This design was run with a modified .lib file in place of the original IHP SG13G2 PDK's. Gate delays, capacitances and power were changed (see the excerpt below), so these are not the results of the original IHP SG13G2. The PDK's .lef, .gds and wire RC files are unchanged.

===== config.mk =====
export PLATFORM = ihp-sg13g2
export DESIGN_NAME = bram_delay_ctrl
export DESIGN_NICKNAME = d
export VERILOG_FILES = /design/src/rtl/bram_delay_ctrl_pkg.sv /design/src/rtl/bram_delay_ptr.sv /design/src/rtl/bram_delay_ctrl.sv
export SDC_FILE = /design/constraint.sdc
export NUM_CORES = 1
export LEC_CHECK = 0
export ABC_AREA = 0
export BUFFER_PORTS_ARGS = -buffer_cell sg13g2_buf_2
export CORE_MARGIN = 35
export CORE_UTILIZATION = 53
export CTS_BUF_LIST = sg13g2_buf_4 sg13g2_buf_8
export DETAILED_ROUTE_END_ITERATION = 16
export LIB_FILES = /design/modified/sg13g2_stdcell_typ_1p20V_25C.lib
export PLACE_DENSITY = 0.95
export SYNTH_ARGS = -nofsm -noshare
export SYNTH_HDL_FRONTEND = slang
export SYNTH_SLANG_ARGS = --single-unit

===== constraint.sdc =====
create_clock -name clk -period 1.6 [get_ports clk]
set_input_delay 0.16 -clock clk [delete_from_list [all_inputs] [get_ports clk]]
set_output_delay 0.16 -clock clk [all_outputs]
set_load 0.02 [all_outputs]

===== src/rtl/bram_delay_ctrl_pkg.sv =====
// Shared types and default widths for the BRAM delay-line controller.
//   state_e       : controller states
//   DefDataWidth  : default sample width
//   DefAddrWidth  : default RAM address width (max delay 2^AW-1)
package bram_delay_ctrl_pkg;

   localparam int unsigned DefDataWidth = 25;
   localparam int unsigned DefAddrWidth = 9;

   typedef enum logic [1:0] {
      StIdle,
      StFill,
      StRun,
      StDrain
   } state_e;

endpackage


===== src/rtl/bram_delay_ptr.sv =====
// Wrap-around write/read pointer pair plus fill counter for the delay line.
//   clk_i, rst_i        : clock, asynchronous active-high reset
//   clear_i             : zero both pointers and the fill count
//   inc_wr_i / inc_rd_i : advance write / read pointer by one
//   wr_ptr_o, rd_ptr_o  : current RAM write / read addresses
//   fill_o              : samples currently held in the line (writes minus reads)
module bram_delay_ptr
   import bram_delay_ctrl_pkg::*;
#(
   parameter int unsigned AddrWidth = DefAddrWidth
) (
   input  logic                 clk_i,
   input  logic                 rst_i,
   input  logic                 clear_i,
   input  logic                 inc_wr_i,
   input  logic                 inc_rd_i,
   output logic [AddrWidth-1:0] wr_ptr_o,
   output logic [AddrWidth-1:0] rd_ptr_o,
   output logic [AddrWidth-1:0] fill_o
);

   logic [AddrWidth-1:0] wr_ptr_q, wr_ptr_d;
   logic [AddrWidth-1:0] rd_ptr_q, rd_ptr_d;
   logic [AddrWidth-1:0] fill_q, fill_d;

   always_comb begin
      wr_ptr_d = wr_ptr_q;
      rd_ptr_d = rd_ptr_q;
      fill_d   = fill_q;
      if (clear_i) begin
         wr_ptr_d = '0;
         rd_ptr_d = '0;
         fill_d   = '0;
      end else begin
         if (inc_wr_i) wr_ptr_d = wr_ptr_q + AddrWidth'(1);
         if (inc_rd_i) rd_ptr_d = rd_ptr_q + AddrWidth'(1);
         // A simultaneous write and read leaves the occupancy unchanged.
         if (inc_wr_i && !inc_rd_i) begin
            fill_d = fill_q + AddrWidth'(1);
         end else if (inc_rd_i && !inc_wr_i) begin
            fill_d = fill_q - AddrWidth'(1);
         end
      end
   end

   always_ff @(posedge clk_i or posedge rst_i) begin
      if (rst_i) begin
         wr_ptr_q <= '0;
         rd_ptr_q <= '0;
         fill_q   <= '0;
      end else begin
         wr_ptr_q <= wr_ptr_d;
         rd_ptr_q <= rd_ptr_d;
         fill_q   <= fill_d;
      end
   end

   assign wr_ptr_o = wr_ptr_q;
   assign rd_ptr_o = rd_ptr_q;
   assign fill_o   = fill_q;

endmodule


===== src/rtl/bram_delay_ctrl.sv =====
// Runs an external simple-dual-port RAM (1-cycle registered read) as a
// programmable-length streaming delay line: output n equals input n-L.
//   cfg_len/cfg_load : load length L (non-zero) and start, only from idle
//   drain            : flush buffered samples to the output, then go idle
//   busy             : controller not idle
//   s_*              : valid/ready input stream
//   m_*              : valid/ready output stream, m_data straight from RAM
//   ram_*            : RAM write port (wr_ptr) and read port (rd_ptr)
// Optional build macro BRAM_DELAY_CTRL_ZERO_FILL_EN: during fill every
// accepted input also emits a zero sample so the output is rate-matched.
module bram_delay_ctrl
   import bram_delay_ctrl_pkg::*;
#(
   parameter int unsigned DATA_WIDTH = DefDataWidth,
   parameter int unsigned ADDR_WIDTH = DefAddrWidth
) (
   input  logic                  clk,
   input  logic                  rst,
   input  logic [ADDR_WIDTH-1:0] cfg_len,
   input  logic                  cfg_load,
   input  logic                  drain,
   output logic                  busy,
   input  logic                  s_valid,
   input  logic [DATA_WIDTH-1:0] s_data,
   output logic                  s_ready,
   output logic                  m_valid,
   output logic [DATA_WIDTH-1:0] m_data,
   input  logic                  m_ready,
   output logic                  ram_wr_en,
   output logic [ADDR_WIDTH-1:0] ram_wr_addr,
   output logic [DATA_WIDTH-1:0] ram_wr_data,
   output logic                  ram_rd_en,
   output logic [ADDR_WIDTH-1:0] ram_rd_addr,
   input  logic [DATA_WIDTH-1:0] ram_rd_data
);

   state_e                state_q, state_d;
   logic [ADDR_WIDTH-1:0] len_q, len_d;
   logic                  m_valid_q, m_valid_d;
   logic [ADDR_WIDTH-1:0] wr_ptr, rd_ptr, fill;
   logic                  acc, rd_en, slot_free, clear, emit;

   assign slot_free = !m_valid_q || m_ready;

   // Handshake and read enable. drain blocks acceptance so it wins over acc.
   always_comb begin
      s_ready = 1'b0;
      rd_en   = 1'b0;
      unique case (state_q)
         StIdle: s_ready = 1'b0;
         StFill: begin
`ifdef BRAM_DELAY_CTRL_ZERO_FILL_EN
            s_ready = slot_free && !drain;
`else
            s_ready = !drain;
`endif
         end
         StRun: begin
            s_ready = slot_free && !drain;
            rd_en   = s_valid && s_ready;
         end
         StDrain: rd_en = slot_free && (fill != '0);
         default: s_ready = 1'b0;
      endcase
   end

   assign acc = s_valid && s_ready;

   always_comb begin
      state_d = state_q;
      len_d   = len_q;
      clear   = 1'b0;
      unique case (state_q)
         StIdle: begin
            if (cfg_load && (cfg_len != '0)) begin
               len_d   = cfg_len;
               clear   = 1'b1;
               state_d = StFill;
            end
         end
         StFill: begin
            if (drain) begin
               state_d = StDrain;
            end else if (acc && (fill == len_q - ADDR_WIDTH'(1))) begin
               state_d = StRun;
            end
         end
         StRun: begin
            if (drain) state_d = StDrain;
         end
         StDrain: begin
            if ((fill == '0) && !m_valid_q) state_d = StIdle;
         end
         default: state_d = StIdle;
      endcase
   end

`ifdef BRAM_DELAY_CTRL_ZERO_FILL_EN
   // zero_q marks the sample on m_data as a synthetic fill zero rather than
   // RAM data; it clears as soon as a real read replaces it.
   logic zero_emit, zero_q, zero_d;

   assign zero_emit = (state_q == StFill) && acc;
   assign emit      = rd_en || zero_emit;

   always_comb begin
      zero_d = zero_q;
      if (zero_emit) begin
         zero_d = 1'b1;
      end else if (rd_en) begin
         zero_d = 1'b0;
      end
   end

   always_ff @(posedge clk or posedge rst) begin
      if (rst) zero_q <= 1'b0;
      else     zero_q <= zero_d;
   end

   assign m_data = zero_q ? '0 : ram_rd_data;
`else
   assign emit   = rd_en;
   assign m_data = ram_rd_data;
`endif

   always_comb begin
      m_valid_d = m_valid_q;
      if (emit) begin
         m_valid_d = 1'b1;
      end else if (m_ready) begin
         m_valid_d = 1'b0;
      end
   end

   always_ff @(posedge clk or posedge rst) begin
      if (rst) begin
         state_q   <= StIdle;
         len_q     <= '0;
         m_valid_q <= 1'b0;
      end else begin
         state_q   <= state_d;
         len_q     <= len_d;
         m_valid_q <= m_valid_d;
      end
   end

   bram_delay_ptr #(
      .AddrWidth(ADDR_WIDTH)
   ) u_ptr (
      .clk_i   (clk),
      .rst_i   (rst),
      .clear_i (clear),
      .inc_wr_i(acc),
      .inc_rd_i(rd_en),
      .wr_ptr_o(wr_ptr),
      .rd_ptr_o(rd_ptr),
      .fill_o  (fill)
   );

   assign busy        = (state_q != StIdle);
   assign m_valid     = m_valid_q;
   assign ram_wr_en   = acc;
   assign ram_wr_addr = wr_ptr;
   assign ram_wr_data = s_data;
   assign ram_rd_en   = rd_en;
   assign ram_rd_addr = rd_ptr;

endmodule

===== ihp-sg13g2_excerpts/config.mk =====
# From ihp-sg13g2/config.mk (excerpt)
# The design's config.mk overrides what is set with ?=.
export DONT_USE_CELLS += \
sg13g2_lgcp_1 \
sg13g2_sighold \
sg13g2_slgcp_1 \
sg13g2_dfrbp_2
export CORE_MARGIN ?= 17.5
export PLACE_DENSITY ?= 0.65
export MIN_ROUTING_LAYER    ?= Metal2
export MAX_ROUTING_LAYER    ?= Metal5

===== ihp-sg13g2_excerpts/tech.lef =====
# From ihp-sg13g2/lef/sg13g2_tech.lef (excerpt)
LAYER Metal2
  TYPE ROUTING ;
  DIRECTION VERTICAL ;
  PITCH 0.48 ;
  WIDTH 0.20 ;
END Metal2
LAYER Metal3
  TYPE ROUTING ;
  DIRECTION HORIZONTAL ;
  PITCH 0.42 ;
  WIDTH 0.20 ;
END Metal3
LAYER Metal4
  TYPE ROUTING ;
  DIRECTION VERTICAL ;
  PITCH 0.48 ;
  WIDTH 0.20 ;
END Metal4
LAYER Metal5
  TYPE ROUTING ;
  DIRECTION HORIZONTAL ;
  PITCH 0.42 ;
  WIDTH 0.20 ;
END Metal5
# From ihp-sg13g2/lef/sg13g2_stdcell.lef (excerpt)
SITE CoreSite
  CLASS CORE ;
  SIZE 0.48 BY 3.78 ;
END CoreSite

===== ihp-sg13g2_excerpts/setRC.tcl =====
# From ihp-sg13g2/setRC.tcl (excerpt)
# Resistance in kohm and capacitance in pF, per um of wire. Final timing uses extracted values instead.
set_layer_rc -layer Metal2 -resistance 2.53519E-03 -capacitance 1.69121E-04
set_layer_rc -layer Metal3 -resistance 1.54329E-03 -capacitance 1.82832E-04
set_layer_rc -layer Metal4 -resistance 6.31424E-04 -capacitance 1.66454E-04
set_layer_rc -layer Metal5 -resistance 6.84051E-04 -capacitance 8.57431E-05
set_wire_rc -signal -resistance 2.07259E-03 -capacitance 1.73072E-04
set_wire_rc -clock -resistance 2.48603E-03 -capacitance 1.44812E-04

===== ihp-sg13g2_excerpts/modified/cells.lib =====
/* modified .lib (not the original values) */
/* Excerpt of the modified library that the flow read. Cells: for some kinds of gate, the type with
   the most instances after synthesis. Some cells of the worst setup path after layout are included.
   Delay tables are given for some arcs of that path, cut to the rows and columns near its slews and
   loads. Where several tables fit an arc's edges, the slowest sets its delay; tables that set no
   delay on this path are left out. The other tables are samples, cut to their first index points.
   Other cells, attributes and tables are omitted. */
/* /design/modified/sg13g2_stdcell_typ_1p20V_25C.lib (modified) */
library (sg13g2_stdcell_typ_1p20V_25C) {
  delay_model : table_lookup;
  capacitive_load_unit (1,pf);
  leakage_power_unit : "1pW";
  time_unit : "1ns";
  voltage_unit : "1V";
  nom_voltage : 1.2;
  power_lut_template (POWER_7x7ds1) {
    variable_1 : input_transition_time;
    variable_2 : total_output_net_capacitance;
  }
  lu_table_template (TIMING_DELAY_7x7ds1) {
    variable_1 : input_net_transition;
    variable_2 : total_output_net_capacitance;
  }
  power_lut_template (passive_POWER_7x1ds1) {
    variable_1 : input_transition_time;
  }
  cell (sg13g2_a21oi_1) {
    area : 9.072;
    cell_leakage_power : 92.7264;
    pin (Y) {
      direction : "output";
      function : "!((A1*A2)+B1)";
      timing () {
        related_pin : "A1";
        timing_sense : negative_unate;
        timing_type : combinational;
        cell_rise (TIMING_DELAY_7x7ds1) {
          index_1 ("0.0186, 0.0966, 0.174");
          index_2 ("0.001, 0.0234");
          values ( \
            "0.0337753, 0.128666", \
            "0.0523064, 0.152037", \
            "0.0624504, 0.171685" \
          );
        }
      }
    }
    pin (A1) {
      direction : "input";
      capacitance : 0.00283308;
      rise_capacitance : 0.00280676;
      fall_capacitance : 0.0028594;
    }
    pin (A2) {
      direction : "input";
      capacitance : 0.00286652;
      rise_capacitance : 0.00291007;
      fall_capacitance : 0.00282297;
    }
    pin (B1) {
      direction : "input";
      capacitance : 0.00270559;
      rise_capacitance : 0.00277187;
      fall_capacitance : 0.00263932;
    }
  }
  cell (sg13g2_and2_1) {
    area : 9.072;
    cell_leakage_power : 127.977;
    pin (X) {
      direction : "output";
      function : "(A*B)";
      timing () {
        related_pin : "A";
        timing_sense : positive_unate;
        timing_type : combinational;
        cell_rise (TIMING_DELAY_7x7ds1) {
          index_1 ("0.0186, 0.0966");
          index_2 ("0.001, 0.0234, 0.039");
          values ( \
            "0.0616567, 0.125626, 0.16627", \
            "0.0915931, 0.156468, 0.197041" \
          );
        }
      }
    }
    pin (A) {
      direction : "input";
      capacitance : 0.0021866;
      rise_capacitance : 0.00218816;
      fall_capacitance : 0.00218504;
    }
    pin (B) {
      direction : "input";
      capacitance : 0.00218106;
      rise_capacitance : 0.00222697;
      fall_capacitance : 0.00213516;
    }
  }
  cell (sg13g2_buf_1) {
    area : 7.2576;
    cell_leakage_power : 103.698;
    pin (X) {
      direction : "output";
      function : "A";
      timing () {
        related_pin : "A";
        timing_sense : positive_unate;
        timing_type : combinational;
        cell_rise (TIMING_DELAY_7x7ds1) {
          index_1 ("0.174, 0.3294");
          index_2 ("0.0234, 0.039");
          values ( \
            "0.0905129, 0.113602", \
            "0.107433, 0.130479" \
          );
        }
      }
      internal_power () {
        related_pin : "A";
        rise_power (POWER_7x7ds1) {
          index_1 ("0.0186, 0.0966");
          index_2 ("0.001, 0.0234");
          values ( \
            "0.00565728, 0.00606318", \
            "0.00538862, 0.00572132" \
          );
        }
      }
    }
    pin (A) {
      direction : "input";
      capacitance : 0.00233129;
      rise_capacitance : 0.00236151;
      fall_capacitance : 0.00230107;
    }
  }
  cell (sg13g2_dfrbpq_1) {
    area : 48.9888;
    cell_leakage_power : 699.407;
    pin (Q) {
      direction : "output";
      function : "IQ";
      timing () {
        related_pin : "CLK";
        timing_sense : non_unate;
        timing_type : rising_edge;
        cell_rise (TIMING_DELAY_7x7ds1) {
          index_1 ("0.0186, 0.0966");
          index_2 ("0.0234, 0.039");
          values ( \
            "0.212694, 0.254277", \
            "0.249314, 0.291009" \
          );
        }
      }
    }
    pin (CLK) {
      direction : "input";
      capacitance : 0.00229883;
      rise_capacitance : 0.00246456;
      fall_capacitance : 0.00210549;
      internal_power () {
        rise_power (passive_POWER_7x1ds1) {
          index_1 ("0.0186, 0.0966");
          values ( \
            "0.0138085, 0.0133256" \
          );
        }
      }
    }
    pin (D) {
      direction : "input";
      capacitance : 0.00117828;
      rise_capacitance : 0.00116991;
      fall_capacitance : 0.00118667;
    }
    pin (RESET_B) {
      direction : "input";
      capacitance : 0.00422193;
      rise_capacitance : 0.00423017;
      fall_capacitance : 0.00421506;
    }
    ff (IQ,IQN) {
      clear : "RESET_B'";
      clocked_on : "CLK";
      next_state : "D";
    }
  }
  cell (sg13g2_inv_1) {
    area : 5.4432;
    cell_leakage_power : 74.3438;
    pin (Y) {
      direction : "output";
      function : "!(A)";
      timing () {
        related_pin : "A";
        timing_sense : negative_unate;
        timing_type : combinational;
        cell_rise (TIMING_DELAY_7x7ds1) {
          index_1 ("0.0186, 0.0966");
          index_2 ("0.001, 0.0234, 0.039");
          values ( \
            "0.0111049, 0.0458443, 0.069194", \
            "0.02151, 0.0687847, 0.0930647" \
          );
        }
      }
    }
    pin (A) {
      direction : "input";
      capacitance : 0.00203589;
      rise_capacitance : 0.00207263;
      fall_capacitance : 0.00199915;
    }
  }
  cell (sg13g2_mux2_1) {
    area : 18.144;
    cell_leakage_power : 184.754;
    pin (X) {
      direction : "output";
      function : "(!S*A0)+(S*A1)";
      timing () {
        related_pin : "A0";
        timing_sense : positive_unate;
        timing_type : combinational;
        cell_rise (TIMING_DELAY_7x7ds1) {
          index_1 ("0.0186, 0.0966");
          index_2 ("0.001, 0.0234, 0.039");
          values ( \
            "0.0404365, 0.076582, 0.0993018", \
            "0.0586134, 0.0949291, 0.117698" \
          );
        }
      }
    }
    pin (A0) {
      direction : "input";
      capacitance : 0.00286397;
      rise_capacitance : 0.0029077;
      fall_capacitance : 0.00282022;
    }
    pin (A1) {
      direction : "input";
      capacitance : 0.00297115;
      rise_capacitance : 0.00301471;
      fall_capacitance : 0.00292759;
    }
    pin (S) {
      direction : "input";
      capacitance : 0.00520182;
      rise_capacitance : 0.00524949;
      fall_capacitance : 0.00515415;
    }
  }
  cell (sg13g2_nand2_1) {
    area : 7.2576;
    cell_leakage_power : 69.8712;
    pin (Y) {
      direction : "output";
      function : "!(A*B)";
    }
    pin (A) {
      direction : "input";
      capacitance : 0.00297251;
      rise_capacitance : 0.00301547;
      fall_capacitance : 0.00292955;
    }
    pin (B) {
      direction : "input";
      capacitance : 0.00306746;
      rise_capacitance : 0.00318891;
      fall_capacitance : 0.00294601;
    }
  }
  cell (sg13g2_nand3b_1) {
    area : 12.7008;
    pin (Y) {
      direction : "output";
      function : "!(!A_N*B*C)";
      timing () {
        related_pin : "B";
        timing_sense : negative_unate;
        timing_type : combinational;
        cell_rise (TIMING_DELAY_7x7ds1) {
          index_1 ("0.0966, 0.174, 0.3294");
          index_2 ("0.001, 0.0234");
          values ( \
            "0.0473409, 0.113387", \
            "0.059999, 0.142357", \
            "0.076775, 0.188113" \
          );
        }
      }
    }
    pin (A_N) {
      direction : "input";
      capacitance : 0.00228924;
      rise_capacitance : 0.0023201;
      fall_capacitance : 0.00225837;
    }
    pin (B) {
      direction : "input";
      capacitance : 0.00306228;
      rise_capacitance : 0.00317115;
      fall_capacitance : 0.0029534;
    }
    pin (C) {
      direction : "input";
      capacitance : 0.00307954;
      rise_capacitance : 0.00320448;
      fall_capacitance : 0.00295459;
    }
  }
  cell (sg13g2_nor2_1) {
    area : 7.2576;
    cell_leakage_power : 74.6312;
    pin (Y) {
      direction : "output";
      function : "!(A+B)";
    }
    pin (A) {
      direction : "input";
      capacitance : 0.00325353;
      rise_capacitance : 0.00322303;
      fall_capacitance : 0.00328402;
    }
    pin (B) {
      direction : "input";
      capacitance : 0.00312339;
      rise_capacitance : 0.00320226;
      fall_capacitance : 0.00304451;
    }
  }
  cell (sg13g2_nor3_1) {
    area : 9.072;
    pin (Y) {
      direction : "output";
      function : "!(A+B+C)";
      timing () {
        related_pin : "B";
        timing_sense : negative_unate;
        timing_type : combinational;
        cell_rise (TIMING_DELAY_7x7ds1) {
          index_1 ("0.0186, 0.0966, 0.174");
          index_2 ("0.0234, 0.039");
          values ( \
            "0.243148, 0.366236", \
            "0.269005, 0.392423", \
            "0.29262, 0.416111" \
          );
        }
      }
    }
    pin (A) {
      direction : "input";
      capacitance : 0.00322175;
      rise_capacitance : 0.00317804;
      fall_capacitance : 0.00326545;
    }
    pin (B) {
      direction : "input";
      capacitance : 0.00323382;
      rise_capacitance : 0.00322354;
      fall_capacitance : 0.00324411;
    }
    pin (C) {
      direction : "input";
      capacitance : 0.00310167;
      rise_capacitance : 0.00318451;
      fall_capacitance : 0.00301883;
    }
  }
  cell (sg13g2_nor4_1) {
    area : 10.8864;
    pin (Y) {
      direction : "output";
      function : "!(A+B+C+D)";
      timing () {
        related_pin : "C";
        timing_sense : negative_unate;
        timing_type : combinational;
        cell_fall (TIMING_DELAY_7x7ds1) {
          index_1 ("0.0186, 0.0966");
          index_2 ("0.001, 0.0234");
          values ( \
            "0.0262861, 0.072509", \
            "0.0532661, 0.115053" \
          );
        }
      }
    }
    pin (A) {
      direction : "input";
      capacitance : 0.00319582;
      rise_capacitance : 0.00315907;
      fall_capacitance : 0.00323257;
    }
    pin (B) {
      direction : "input";
      capacitance : 0.00321321;
      rise_capacitance : 0.00320344;
      fall_capacitance : 0.00322297;
    }
    pin (C) {
      direction : "input";
      capacitance : 0.00318039;
      rise_capacitance : 0.0031952;
      fall_capacitance : 0.00316557;
    }
    pin (D) {
      direction : "input";
      capacitance : 0.00303087;
      rise_capacitance : 0.00312917;
      fall_capacitance : 0.00293258;
    }
  }
  cell (sg13g2_o21ai_1) {
    area : 9.072;
    cell_leakage_power : 145.636;
    pin (Y) {
      direction : "output";
      function : "!((A1+A2)*B1)";
      timing () {
        related_pin : "B1";
        timing_sense : negative_unate;
        timing_type : combinational;
        when : "(!A1 * A2)";
        cell_fall (TIMING_DELAY_7x7ds1) {
          index_1 ("0.0186, 0.0966");
          index_2 ("0.001, 0.0234");
          values ( \
            "0.0277846, 0.114133", \
            "0.0467, 0.150064" \
          );
        }
      }
    }
    pin (A1) {
      direction : "input";
      capacitance : 0.00289953;
      rise_capacitance : 0.00297919;
      fall_capacitance : 0.00281987;
    }
    pin (A2) {
      direction : "input";
      capacitance : 0.00287292;
      rise_capacitance : 0.00303368;
      fall_capacitance : 0.00271215;
    }
    pin (B1) {
      direction : "input";
      capacitance : 0.00276028;
      rise_capacitance : 0.00283767;
      fall_capacitance : 0.00268289;
    }
  }
  cell (sg13g2_or4_1) {
    area : 14.5152;
    cell_leakage_power : 145.208;
    pin (X) {
      direction : "output";
      function : "(A+B+C+D)";
      timing () {
        related_pin : "A";
        timing_sense : positive_unate;
        timing_type : combinational;
        cell_rise (TIMING_DELAY_7x7ds1) {
          index_1 ("0.0966, 0.174, 0.3294");
          index_2 ("0.001, 0.0234");
          values ( \
            "0.0862914, 0.140492", \
            "0.109511, 0.164675", \
            "0.144, 0.201126" \
          );
        }
      }
    }
    pin (A) {
      direction : "input";
      capacitance : 0.0020444;
      rise_capacitance : 0.00205481;
      fall_capacitance : 0.002034;
    }
    pin (B) {
      direction : "input";
      capacitance : 0.00197275;
      rise_capacitance : 0.00200048;
      fall_capacitance : 0.00194503;
    }
    pin (C) {
      direction : "input";
      capacitance : 0.00194687;
      rise_capacitance : 0.00198714;
      fall_capacitance : 0.0019066;
    }
    pin (D) {
      direction : "input";
      capacitance : 0.00188201;
      rise_capacitance : 0.00196439;
      fall_capacitance : 0.00179963;
    }
  }
  cell (sg13g2_xor2_1) {
    area : 14.5152;
    cell_leakage_power : 188.513;
    pin (X) {
      direction : "output";
      function : "(A^B)";
      timing () {
        related_pin : "A";
        timing_sense : non_unate;
        timing_type : combinational;
        cell_rise (TIMING_DELAY_7x7ds1) {
          index_1 ("0.0186, 0.0966");
          index_2 ("0.001, 0.0234, 0.039");
          values ( \
            "0.0416956, 0.135374, 0.199533", \
            "0.0620111, 0.158875, 0.223243" \
          );
        }
      }
      internal_power () {
        related_pin : "B";
        rise_power (POWER_7x7ds1) {
          index_1 ("0.0186, 0.0966, 0.174");
          index_2 ("0.001, 0.0234");
          values ( \
            "0.00534352, 0.00502866", \
            "0.00481949, 0.00477774", \
            "0.00470244, 0.00471837" \
          );
        }
      }
    }
    pin (A) {
      direction : "input";
      capacitance : 0.00430895;
      rise_capacitance : 0.00436024;
      fall_capacitance : 0.00425766;
    }
    pin (B) {
      direction : "input";
      capacitance : 0.00385171;
      rise_capacitance : 0.00391258;
      fall_capacitance : 0.00379084;
    }
  }
}

# results with the modified .lib
# ---- Use of the excerpt's cells after synthesis
# cell_type n total_area_um2
set synth_cells_by_type {}
lappend synth_cells_by_type {buf_1 54 391.9}
lappend synth_cells_by_type {dfrbpq_1 39 1910.6}
lappend synth_cells_by_type {nor2_1 28 203.2}
lappend synth_cells_by_type {xor2_1 21 304.8}
lappend synth_cells_by_type {nor3_1 15 136.1}
lappend synth_cells_by_type {mux2_1 14 254.0}
lappend synth_cells_by_type {nand2_1 14 101.6}
lappend synth_cells_by_type {a21oi_1 13 117.9}
lappend synth_cells_by_type {o21ai_1 13 117.9}
lappend synth_cells_by_type {and2_1 6 54.4}
lappend synth_cells_by_type {or4_1 5 72.6}
lappend synth_cells_by_type {inv_1 5 27.2}
lappend synth_cells_by_type {nor4_1 4 43.5}
lappend synth_cells_by_type {nand3b_1 1 12.7}
lappend synth_cells_by_type {{types not in the excerpt (22)} 55 687.6}
lappend synth_cells_by_type {total 287 4436.2}

# ---- Worst setup path after layout, arc by arc
# Extracted parasitics: loads include the wires, and delays are computed at the effective capacitance, not at the whole load.
dict set report layout_path_start {
  path_kind {reg2reg}
  launch_clk_at_ns 0.1086
}
# cell_type arc edge_in_out input_wire_delay_ns in_slew_ns output_load_pF cell_delay_ns out_arrival_ns
set layout_arcs {}
lappend layout_arcs {dfrbpq_1 {CLK to Q} {rise to rise} 0.0000 0.0202 0.0336 0.2403 0.3489}
lappend layout_arcs {or4_1 {A to X} {rise to rise} 0.0006 0.1360 0.0211 0.1470 0.4965}
lappend layout_arcs {nor4_1 {C to Y} {rise to fall} 0.0004 0.0753 0.0053 0.0570 0.5539}
lappend layout_arcs {nor3_1 {B to Y} {fall to rise} 0.0000 0.0481 0.0260 0.2730 0.8270}
lappend layout_arcs {buf_1 {A to X} {rise to rise} 0.0006 0.3133 0.0274 0.1113 0.9389}
lappend layout_arcs {nand4_1 {C to Y} {rise to fall} 0.0004 0.0632 0.0082 0.1260 1.0652}
lappend layout_arcs {nand3b_1 {B to Y} {fall to rise} 0.0000 0.1101 0.0048 0.0612 1.1264}
lappend layout_arcs {o21ai_1 {B1 to Y} {rise to fall} 0.0000 0.0450 0.0013 0.0356 1.1620}
dict set report layout_capture {
  arrival_time_ns 1.1620
  required_time_ns 1.5953
  setup_slack_ns 0.4332
}

# results with the modified .lib
==> impl_metrics.yaml <==
logic_synthesis:
  syn_area_sq_mm: 0.00444
  ys_seq_elements: 39
  synthTopCellsByArea: "dfrbpq_1 (43%), buf_1 (8.8%), xor2_1 (6.9%)"
  yosysTopAreaCellShare: 0.431
  yosysSeqAreaShare: 0.431
  synthTopCellsByCount: "buf_1 (54), dfrbpq_1 (39), nor2_1 (28), xor2_1 (21), nor3_1 (15)"
  synth_cell_types: 36
  syn_inst: 287
  ys.flop_type: "dfrbpq_1"
  syn_avg_cell_area_sq_um: 15.5
  synth_most_common_cell: "buf_1"
  synthesis.nets: 352
  yosys.area.top_type: "dfrbpq_1"
  yosys_warnings: 1
sta:
  finalSetupViolations: 0
  maxSlewViolCount: 0
  drv_fanout: 0
  tightestPinTransition_ps: 313
  period_share: 0.729
  max_freq_mhz: 857
  tns_ps: 0
  min_period_ps: 1170
  maxSlewHeadroom: 0.875
  finalHoldViolations: 0
  rsz0062_at_grt: "false"
  skew_ps: 2.38
grt:
  grt_usage: 0.0423
  gr-total-overflow: 0
  grt_max_degree: 9
  antenna_found_initial: 0
  grt_pass1_wl_mm: 12.7
  grt_pass1_vias: 1924
clock_tree:
  numCtsBuffers: 9
  cts_resized: 0
  cts_hold_buf: 0
  cts_num_sinks: 39
  clock_path_buffers: 2
  clk_pin_slew_ps: 20
  cts_setup_buffers: 0
  insertion_delay_ps: 110
  htreeDepth: 3
  cts_tree: "done"
  cts-root-buf: "buf_4"
finish:
  final_area_sq_mm: 0.00457
  instances_no_fill: 293
  drive_above_1_share: 0.195
  syn2layout_area_growth_pct: 2.99
  seq_area_sq_mm: 0.00191
  antennaDiodeCount: 0
  layout.nets: 359
  fill_cells: 418
  multi_input_area_sq_mm: 0.00204
critical_path:
  cp_max_fo: 7
  cp-end-kind: "flop"
  cpMaxStageDelayCell: "nor3_1"
  path_class: "flop to flop"
  required_ps: 1600
  critPathLaunchType: "flop"
  slowest_delay_ps: 270
  path_cells: "or4_1 -> nor4_1 -> nor3_1 -> buf_1 -> nand4_1 -> nand3b_1 -> o21ai_1"
  worstPathArrival_ps: 1160
pwr:
  p_per_area_mw_per_mm2: 780
  p_leak_uw: 0.215
  total_power_uw: 3560
  vdd_ir_drop_max_uv: 6000
die:
  die_area_sq_mm: 0.0261
  rows: 23
  initial_core_util: 0.559
  core-area_sq_mm: 0.00793
  die_w_um: 161
  die_height_um: 161
  io_pins: 138
  taps: 0
detailed_routing:
  dr.pass1.iters: 4
  via_count: 1943
  wl_per_cell_um: 28.1
  drt_iter0_drc: 101
  drc: 0
  via_per_inst: 6.63
  routed_wl_mm: 8.24
  final_antenna_net_count: 0
placed_design:
  gp_congestion: 0.511
  placed_cells: 283
  dpl.hpwl_mm: 6.56
  placed_cell_area_sq_mm: 0.00443
  place.port_buffers: 37
run_status:
  status: "finished clean"
run:
  cap_violations: 0
min_path:
  hp-class: "primary input to flop"
cell families after synthesis:
| group | Yosys count | synth area share |
|---|---|---|
| compound gates | 33 | 0.0744 |
| simple gates | 113 | 0.243 |
| xor+xnor | 25 | 0.0818 |
| mux | 15 | 0.0618 |
| buf+inv | 62 | 0.109 |
| flops | 39 | 0.431 |
cell usage in the layout (no fill, tap or decap), types with 6 or more instances in the layout:
cell and instances:
a21oi_1 13, and2_1 6, buf_1 16, buf_2 37, buf_4 9, dfrbpq_1 39, inv_1 6, mux2_1 14
nand2_1 14, nand3_1 10, nor2_1 28, nor3_1 15, o21ai_1 13, xor2_1 21
metal layers:
metal	global-route usage	wire [um]	vias to the layer above
Metal1	-	-	976
Metal2	0.112	4750	911
Metal3	0.0619	3260	54
Metal4	0.000844	235	2
Metal5	0	4	-
report_power, final:
part           total [uW]  internal [uW]  switching, uW
Clock                 402            207            194
Sequential           2250           2070            180
Combinational         911            400            511
Total                3560           2680            885
sequential cells by signal, indices dropped and copies added, names as in the netlist:
name,flops
state_q,2
u_ptr.wr_ptr_o,9
u_ptr.fill_o,9
m_valid,1
len_q,9
u_ptr.rd_ptr_o,9
worst max-delay path: cells and delay by family, from the launching register on:
kind            cells  cell delay (ps)
flops               1              240
simple gates        5              670
compound gates      1               40
buf+inv             1              110
path summary, 6_finish.rpt:
path | slack, ps | start | depth (start not counted) | endpoint
max | 430 | u_ptr.fill_o[3] | 7 | u_ptr.rd_ptr_o[8]
min | 170 | cfg_len[1] | 2 | len_q[1]
max reg2reg | 430 | u_ptr.fill_o[3] | 7 | u_ptr.rd_ptr_o[8]
min reg2reg | 270 | len_q[8] | 1 | len_q[8]
max in group asynchronous | 1100 | rst | 4 | len_q[0]
min in group asynchronous | 250 | rst | 2 | u_ptr.wr_ptr_o[2]
metrics by stage:
stage	hold WS (ps)	worst slack, ps	utilization
6_report	167	433	0.576
5_1_grt	154	316	0.576
4_1_cts	161	456	0.576
3_5_place_dp	260	445	0.559
3_3_place_gp	253	491	0.559
2_1_floorplan	242	641	-
final cells by class:
cell class	count	area share
flip-flops and latches	39	0.418
repair buffers	53	0.0989
inverters	5	0.00596
multi-input cells	186	0.447
clock buffers	9	0.0286
clock inverters	1	0.00119
Power figures use the tool's default switching activity.
